**src/rtl/instr_sequencer.sv**
```systemverilog
// rtl/instr_sequencer.sv - instruction fetch/decode/launch sequencer for the microcode control unit
// Optional watchdog on segment completion: define SEQ_WATCHDOG_EN.
module instr_sequencer #(
  parameter int ADDR_W         = 32,
  parameter int RESET_PC       = 0,
  parameter int MIN_SEG_CYCLES = 1,
  parameter int WDT_CYCLES     = 1024
) (
  input  logic              clk,
  input  logic              rst_n,
  output logic              imem_req,
  output logic [ADDR_W-1:0] imem_addr,
  input  logic              imem_ack,
  input  logic [31:0]       imem_rdata,
  output logic [5:0]        opcode,
  output logic [5:0]        funct,
  output logic              sos,
  input  logic              eos,
  input  logic              pc_load,
  input  logic [ADDR_W-1:0] pc_load_addr,
  output logic              halted,
  output logic              fault,
  output logic [31:0]       retired
);

`ifdef SEQ_WATCHDOG_EN
  typedef enum logic [2:0] {
    ST_RESET, ST_FETCH, ST_DECODE, ST_LAUNCH, ST_WAIT, ST_HALT, ST_FAULT
  } state_t;
  localparam int WDT_W = $clog2(WDT_CYCLES + 1);
`else
  typedef enum logic [2:0] {
    ST_RESET, ST_FETCH, ST_DECODE, ST_LAUNCH, ST_WAIT, ST_HALT
  } state_t;
`endif

  localparam logic [5:0]        OP_HALT    = 6'h3F;
  localparam logic [3:0]        MIN_SEG    = 4'(MIN_SEG_CYCLES);
  localparam logic [ADDR_W-1:0] RESET_PC_C = ADDR_W'(RESET_PC);

  state_t            r_state;
  state_t            w_next;
  logic [ADDR_W-1:0] r_pc;
  logic [5:0]        r_instr_op;
  logic [5:0]        r_instr_fn;
  logic [5:0]        r_opcode;
  logic [5:0]        r_funct;
  logic [31:0]       r_retired;
  logic [3:0]        r_cnt;
  logic              w_accept;
  logic              w_unused;

  // eos may still be high from the previous segment, so it is masked until the minimum dwell elapses
  assign w_accept = (r_state == ST_WAIT) && (r_cnt >= MIN_SEG) && eos;

`ifdef SEQ_WATCHDOG_EN
  logic [WDT_W-1:0] r_wdt;
  logic             w_wdt_expire;
  assign w_wdt_expire = (r_wdt == WDT_W'(WDT_CYCLES - 1));
  assign fault        = (r_state == ST_FAULT);
  assign w_unused     = ^{imem_rdata[25:6], pc_load_addr[1:0]};
`else
  assign fault    = 1'b0;
  assign w_unused = ^{imem_rdata[25:6], pc_load_addr[1:0], (WDT_CYCLES > 0)};
`endif

  // Handshake outputs decode straight from state so they fall with the async reset
  assign imem_req  = (r_state == ST_FETCH);
  assign sos       = (r_state == ST_LAUNCH);
  assign halted    = (r_state == ST_HALT);
  assign imem_addr = r_pc;
  assign opcode    = r_opcode;
  assign funct     = r_funct;
  assign retired   = r_retired;

  always_ff @(posedge clk or negedge rst_n) begin
    if (!rst_n) r_state <= ST_RESET;
    else        r_state <= w_next;
  end

  always_comb begin
    w_next = r_state;
    case (r_state)
      ST_RESET:  w_next = ST_FETCH;
      ST_FETCH:  if (imem_ack) w_next = ST_DECODE;
      ST_DECODE: w_next = (r_instr_op == OP_HALT) ? ST_HALT : ST_LAUNCH;
      ST_LAUNCH: w_next = ST_WAIT;
      ST_WAIT: begin
        if (w_accept) w_next = ST_FETCH;
`ifdef SEQ_WATCHDOG_EN
        else if (w_wdt_expire) w_next = ST_FAULT;
`endif
      end
      default:   w_next = r_state;
    endcase
  end

  always_ff @(posedge clk or negedge rst_n) begin
    if (!rst_n) begin
      r_pc       <= RESET_PC_C;
      r_instr_op <= 6'h00;
      r_instr_fn <= 6'h00;
      r_opcode   <= OP_HALT;
      r_funct    <= 6'h00;
      r_retired  <= 32'h0;
      r_cnt      <= 4'h0;
    end else begin
      if ((r_state == ST_FETCH) && imem_ack) begin
        r_instr_op <= imem_rdata[31:26];
        r_instr_fn <= imem_rdata[5:0];
      end
      if (r_state == ST_DECODE) begin
        r_opcode <= r_instr_op;
        r_funct  <= r_instr_fn;
      end
      if (r_state == ST_LAUNCH)
        r_cnt <= 4'h0;
      else if ((r_state == ST_WAIT) && (r_cnt != 4'hF))
        r_cnt <= r_cnt + 4'h1;
      if (w_accept) begin
        r_retired <= r_retired + 32'h1;
        r_pc      <= pc_load ? {pc_load_addr[ADDR_W-1:2], 2'b00} : r_pc + ADDR_W'(4);
      end
`ifdef SEQ_WATCHDOG_EN
      if ((r_state == ST_WAIT) && (w_next == ST_FAULT))
        r_opcode <= OP_HALT;
`endif
    end
  end

`ifdef SEQ_WATCHDOG_EN
  always_ff @(posedge clk or negedge rst_n) begin
    if (!rst_n)                  r_wdt <= '0;
    else if (r_state == ST_LAUNCH) r_wdt <= '0;
    else if (r_state == ST_WAIT)   r_wdt <= r_wdt + WDT_W'(1);
  end
`endif

endmodule

```
**config.mk**
```make
export PLATFORM = asap7
export DESIGN_NAME = instr_sequencer
export DESIGN_NICKNAME = d
export VERILOG_FILES = /design/src/rtl/instr_sequencer.sv
export SDC_FILE = /design/constraint.sdc
export NUM_CORES = 1
export LEC_CHECK = 0
export ABC_CLOCK_PERIOD_IN_PS = 360
export BUFFER_PORTS_ARGS = -buffer_cell BUFx2_ASAP7_75t_R
export CAP_MARGIN = 10
export CORE_UTILIZATION = 55
export CORNER = TC
export DETAILED_ROUTE_END_ITERATION = 8
export PLACE_DENSITY = 0.83
export SYNTH_ARGS = -nofsm -noshare
export SYNTH_HDL_FRONTEND = slang
export SYNTH_SLANG_ARGS = --single-unit
export TNS_END_PERCENT = 5
```
**constraint.sdc**
```tcl
# times in ps, capacitances in fF
create_clock -name clk -period 360 [get_ports clk]
set_input_delay 0 -clock clk [delete_from_list [all_inputs] [get_ports clk]]
set_output_delay 0 -clock clk [all_outputs]
set_load 0.5 [all_outputs]
```
==> flow_metrics.env, run 1 <==
export IMPL_switchingPower_w=0.0004763
export IMPL_cts_buffers=9
export IMPL_hpwlAfterDp_um=1207
export IMPL_seq_area_frac_synth_pct=46.47
export IMPL_die_h_um=13.74
export IMPL_grt_start_max_net_pins=58
export IMPL_cp_data_arrival_time_ps=393
export IMPL_totalWireLength_um=1794
export IMPL_layout_commonest_cell="BUFx2"
export IMPL_place_congestion=0.5839
export IMPL_drc_errors=0
export IMPL_crit_path_end_kind="flop"
export IMPL_status="finished clean"
export IMPL_crit_path_start="retired[15]$_DFFE_PN0P_"
export IMPL_cts_tree="built"
export IMPL_clkTransAtPathRegs_ps=29
export IMPL_clockBufferDepth=2
export IMPL_worstPathMaxFanout=6
export IMPL_power_frac_seq_pct=43.6
export IMPL_overflow=0
export IMPL_setup_viol=0
export IMPL_cts_sinks=93
export IMPL_holdWs_ps=0.2285
export IMPL_m4WireLength_um=194
export IMPL_synth_top_flop_cell="DFFASRHQNx1"
export IMPL_r2r_start="retired[15]$_DFFE_PN0P_"
export IMPL_static_leakage_power_nw=67.75
export IMPL_vdd_drop_max_mv=6.014
export IMPL_area_growth_pct=33.63
export IMPL_insertedDiodeCount=0
export IMPL_grt_pass1_vias=6078
export IMPL_fin_crit_sh_pct=95.16
export IMPL_drive_gt1_share_pct=41.23
export IMPL_mostFrequentLayoutCells="BUFx2, DFFASRHQNx1, TIEHIx1"
export IMPL_vias=6446
export IMPL_wl_m2_um=583
export IMPL_initial_utilization_pct=55.76
export IMPL_ys_seq_elements=93
export IMPL_ys_warn_count=1
export IMPL_required_ps=411
export IMPL_fin_nets=942
export IMPL_root_buffer="BUFx4"
export IMPL_synth_area_per_cell_um2=0.1407
export IMPL_synth_distinct_cells=32
export IMPL_slew_headroom_pct=43.57
export IMPL_grt_pass1_wl_um=2902
export IMPL_viasPerCell=6.687
export IMPL_wl_per_cell_um=1.861
export IMPL_slew_violations=0
export IMPL_cap_viol_max_count=0
export IMPL_dr_wl_m3_um=930
export IMPL_period_needed_ps=342.6
export IMPL_hold_path_class="in -> async"
export IMPL_setup_tns_ps=0
export IMPL_power_frac_clock_pct=13.4
export IMPL_switching_share_pct=36.66
export IMPL_track_usage_pct=11.56
export IMPL_ant_nets=0
export IMPL_htreeDepth=3
export IMPL_dr_pass1_iters=4
export IMPL_async_flop_share_pct=100.0
export IMPL_hold_violations=0
export IMPL_p_int_w=0.0008229
export IMPL_skew_ps=4.494
export IMPL_die_w_um=13.74
export IMPL_syn_area_um2=75.86
export IMPL_fp_coreArea_um2=136.0
export IMPL_clk_latency_ps=66
export IMPL_max_slew_worst_pin_slew_ps=180.6
export IMPL_fp_dieArea_um2=188.9
export IMPL_cts_resized=0
export IMPL_drt_iter0_drc=132
export IMPL_fmax_mhz=2919
export IMPL_io_pins=149
export IMPL_synth_cells=539
export IMPL_rows=43
export IMPL_nFillCells=620
export IMPL_start_kind="flop"
export IMPL_power_density_nw_per_um2=12820
export IMPL_numPortBuffers=123
export IMPL_grt_setup_unrepaired="false"
export IMPL_combPwrFrac_pct=43.0
export IMPL_critical_path_class="reg -> reg"
flip-flops by register name (all words and copies together) (netlist names):
name and flops:
funct 6, imem_addr 30, opcode 6, r_cnt 4, r_instr_fn 6, r_instr_op 6
r_state 3, retired 32
logic make-up after synthesis:
family / after synthesis / share of synthesized area [%]
and+or+nand+nor: 169 / 21.20
other: 2 / 0.1153
AOI/OAI and AO/OA: 122 / 17.30
buffers and inverters: 122 / 8.361
DFF: 93 / 46.47
xor gates and xnor gates: 31 / 6.554
what timing repair did:
item                                    4_1_cts  5_1_grt
endpoints found under the setup margin        0        0
setup buffers                                 0        0
endpoints found under the hold margin        78        5
hold buffers                                113        5
cell usage after synthesis (13+ instances only):
master / instances / area share, %
DFFASRHQNx1: 93 / 46
INVx1: 91 / 5.2
AO21x1: 43 / 5.0
NOR2x1: 34 / 3.9
OR3x1: 32 / 3.7
XNOR2x2: 31 / 6.6
OR4x1: 29 / 3.9
BUFx2: 28 / 2.7
OA21x2: 28 / 3.8
NAND2x1: 18 / 2.1
AO22x1: 14 / 2.4
AND3x1: 13 / 1.5
per-layer routing:
layer | vias to the layer above | GRT usage [%]
M1 | 2385 | -
M2 | 3434 | 24.46
M3 | 532 | 24.45
M4 | 93 | 3.143
M5 | 2 | 4.519
M6 | 0 | 0
M7 | - | 0
worst paths after layout:
check | endpoint | slack [ps] | depth (start not counted)
worst max-delay path | retired[29]$_DFFE_PN0P_ | 17 | 5
worst min-delay path | retired[0]$_DFFE_PN0P_ | 0.2 | 5
worst max register to register | retired[29]$_DFFE_PN0P_ | 17 | 5
worst min register to register | r_cnt[2]$_DFFE_PN0P_ | 60 | 1
max in group asynchronous | opcode[2]$_DFFE_PN1P_ | 246 | 5
min in group clk | r_instr_fn[4]$_DFFE_PN0P_ | 3 | 5
worst max-delay path, stage by stage, from the launching register on:
cell and delay, ps:
DFFASRHQNx1 77, OR4x1 55, OR3x1 36, OR5x1 71, OR5x1 55, XNOR2x2 31
area by class of cell:
class | instances | area, um^2 | area share, %
clock inverters | 4 | 0.5686 | 0.5609
tie cells | 96 | 4.199 | 4.142
well taps | 86 | 2.508 | 2.474
clock buffers | 12 | 1.268 | 1.251
repair buffers | 260 | 19.42 | 19.16
inverters | 91 | 3.980 | 3.926
multi-input cells | 322 | 34.18 | 33.71
flip-flops and latches | 93 | 35.25 | 34.78
power by group through the flow:
stage | clock network (W) | registers (W) | logic [W]
floorplan | 0 | 0.000556 | 0.000342
CTS | 0.000175 | 0.000563 | 0.000549
finish | 0.000175 | 0.000567 | 0.000558
global route | 0.000185 | 0.000575 | 0.000584
global placement | 0 | 0.000568 | 0.000492
detailed placement | 0 | 0.000572 | 0.000500
per-stage QoR:
step	area [um^2]	utilization [%]	cells	total power [W]	setup WS (ps)
after floorplan	79.97	-	633	0.0008986	17.60
after global placement	90.94	66.84	830	0.001060	31.67
after detailed placement	90.94	66.84	830	0.001072	24.79
after CTS	101.0	74.25	959	0.001288	21.38
after global routing	101.4	74.52	964	0.001344	13.38
final	101.4	74.52	964	0.001299	17.41
Power figures use the tool's default switching activity.
==> run 2: changes to the inputs <==
--- a/config.mk
+++ b/config.mk
@@ -5,13 +5,14 @@
 export SDC_FILE = /design/constraint.sdc
 export NUM_CORES = 1
 export LEC_CHECK = 0
+export ABC_AREA = 1
 export ABC_CLOCK_PERIOD_IN_PS = 360
 export BUFFER_PORTS_ARGS = -buffer_cell BUFx2_ASAP7_75t_R
 export CAP_MARGIN = 10
 export CORE_UTILIZATION = 55
 export CORNER = TC
 export DETAILED_ROUTE_END_ITERATION = 8
-export PLACE_DENSITY = 0.83
+export PLACE_DENSITY = 0.81
 export SYNTH_ARGS = -nofsm -noshare
 export SYNTH_HDL_FRONTEND = slang
 export SYNTH_SLANG_ARGS = --single-unit
==> run 2 against run 1 <==
Compared with the run above:
- clock skew increased by 0.13 ps
- register-to-register slack better by 5 ps
- first-iteration DRC count up 6.1%
- die area rose by 20%
==> flow_metrics.env, run 2 <==
export IMPL_grt_start_max_net_pins=55
export IMPL_htreeDepth=3
export IMPL_fin_nets=1155
export IMPL_hold_path_class="in -> reg"
export IMPL_ant_nets=0
export IMPL_yosys_area_top_type="DFFASRHQNx1"
export IMPL_insertedDiodeCount=0
export IMPL_drc_errors=0
export IMPL_fmax_mhz=2965
export IMPL_cts_setup_buffers=0
export IMPL_track_usage_pct=11.07
export IMPL_die_w_um=15.08
export IMPL_clkTransAtPathRegs_ps=30
export IMPL_crit_path_end_kind="flop"
export IMPL_hold_violations=0
export IMPL_cts_tree="built"
export IMPL_grt_pass1_wl_um=3266
export IMPL_root_buffer="BUFx4"
export IMPL_ys_warn_count=1
export IMPL_start_kind="flop"
export IMPL_cp_data_arrival_time_ps=389
export IMPL_synth_top_flop_cell="DFFASRHQNx1"
export IMPL_ys_seq_elements=93
export IMPL_totalWireLength_um=2005
export IMPL_skew_ps=4.622
export IMPL_worstPathMaxFanout=18
export IMPL_setup_viol=0
export IMPL_synth_common_cells="NAND2x1, NOR2x1, INVx1"
export IMPL_seq_area_frac_synth_pct=37.47
export IMPL_fin_crit_sh_pct=93.68
export IMPL_slew_headroom_pct=23.37
export IMPL_cts_resized=0
export IMPL_place_ws_ps=61.74
export IMPL_place_congestion=0.5453
export IMPL_synth_cells=716
export IMPL_cap_viol_max_count=0
export IMPL_fin_ws_ps=22.74
export IMPL_overflow=0
export IMPL_slew_violations=0
export IMPL_cts_buffers=9
export IMPL_synth_distinct_cells=36
export IMPL_hpwlAfterDp_um=1428
export IMPL_power_total_w=0.0004430
export IMPL_area_growth_pct=29.66
export IMPL_fp_coreArea_um2=168.7
export IMPL_mostFrequentLayoutCells="BUFx2, NAND2x1, NOR2x1"
export IMPL_initial_utilization_pct=55.79
export IMPL_syn_area_um2=94.10
export IMPL_drive_gt1_share_pct=37.03
export IMPL_crit_path_start="r_state[2]$_DFFE_PN0P_"
export IMPL_layout_commonest_cell="BUFx2"
export IMPL_synth_area_per_cell_um2=0.1314
export IMPL_status="finished clean"
export IMPL_viasPerCell=6.179
export IMPL_rows=48
export IMPL_static_leakage_power_nw=104.5
export IMPL_fin_cells=1187
export IMPL_setup_tns_ps=0
export IMPL_cts_sinks=93
export IMPL_max_slew_worst_pin_slew_ps=245.2
export IMPL_io_pins=149
export IMPL_utilization_pct=72.34
export IMPL_dp_cells=1013
export IMPL_crit_path_end="imem_addr[23]$_DFFE_PN0P_"
export IMPL_timing_rr_end="imem_addr[23]$_DFFE_PN0P_"
export IMPL_r2r_slack_ps=23
export IMPL_vias=7335
export IMPL_clk_latency_ps=67
export IMPL_die_h_um=15.08
export IMPL_power_density_nw_per_um2=3631
export IMPL_clockBufferDepth=2
export IMPL_async_flop_share_pct=100.0
export IMPL_required_ps=412
export IMPL_critical_path_class="reg -> reg"
export IMPL_vdd_drop_max_mv=1.780
export IMPL_synth_top_cell_area_share_pct=37.47
export IMPL_r2r_start="r_state[2]$_DFFE_PN0P_"
export IMPL_largest_reg_flops=32
export IMPL_worst_r2r_cell_count=9
export IMPL_grt_setup_unrepaired="false"
export IMPL_dr_pass1_iters=3
export IMPL_period_needed_ps=337.3
export IMPL_wl_per_cell_um=1.689
export IMPL_fp_dieArea_um2=227.4
export IMPL_grt_pass1_vias=7122
export IMPL_drt_iter0_drc=140
export IMPL_numPortBuffers=123
export IMPL_synth_area_leaders="DFFASRHQNx1, NAND2x1, NOR2x1"
run 2: final cells by class:
| cell class | count | area, um^2 |
|---|---|---|
| tap | 96 | 2.799 |
| inverter | 104 | 4.651 |
| timing repair buffer | 290 | 21.46 |
| tie | 96 | 4.199 |
| clock inverter | 6 | 1.239 |
| clock buffer | 10 | 1.123 |
| sequential | 93 | 35.25 |
| fill | 844 | 46.66 |
| multi-input combinational | 492 | 51.28 |
run 2: kinds of logic after synthesis:
kind of cell              Yosys count  share of synthesized area (%)
DFF                                93                          37.47
buffers and inverters             129                          7.949
xor gates and xnor gates           28                          4.772
and+or+nand+nor                   316                          31.93
AOI/OAI and AO/OA                 148                          17.79
other                               2                        0.09297
run 2: how the worst min path moves through the flow:
stage	startpoint	end	slack, ps	cells after the start
after floorplan	rst_n	opcode[0]$_DFFE_PN1P_	-27	0
after global placement	pc_load_addr[2]	imem_addr[2]$_DFFE_PN0P_	25	3
after detailed placement	pc_load_addr[2]	imem_addr[2]$_DFFE_PN0P_	26	3
after CTS	pc_load_addr[21]	imem_addr[21]$_DFFE_PN0P_	0.09	6
after global routing	pc_load_addr[29]	imem_addr[29]$_DFFE_PN0P_	1	6
final	pc_load_addr[21]	imem_addr[21]$_DFFE_PN0P_	3	6
run 2: timing repair:
item / CTS / global route
hold endpoints to repair: 97 / 2
hold buffers: 156 / 2
setup endpoints to repair: 0 / 0
run 2: where the power goes:
part           switching, W  leakage, nW  internal (W)
Clock              0.000119         2.14     0.0000677
Combinational     0.0000305         86.9     0.0000258
Sequential      0.000000270         15.4      0.000200
run 2: through the flow:
stage | instance area (um^2) | hold slack (ps)
after floorplan | 98.21 | -26.67
after global placement | 108.1 | 25.11
after detailed placement | 108.1 | 25.64
after CTS | 121.9 | 0.08525
after global routing | 122.0 | 1.053
final | 122.0 | 2.779
run 2: critical path, cell delays in order, from the launching register on:
cell	delay, ps
DFFASRHQNx1	78
INVx2	25
AND3x4	35
NAND2x2	12
NOR2x2	41
BUFx6f	47
OAI21x1	18
BUFx2	23
OAI21x1	11
BUFx2	19
run 2: layer usage:
metal | vias to the layer above | global-route usage (%) | wire (um)
M1 | 2878 | - | -
M2 | 3942 | 24.16 | 694
M3 | 429 | 23.98 | 1034
M4 | 86 | 2.471 | 208
M5 | 0 | 3.062 | 67
M6 | 0 | 0 | 0
M7 | - | 0 | 0
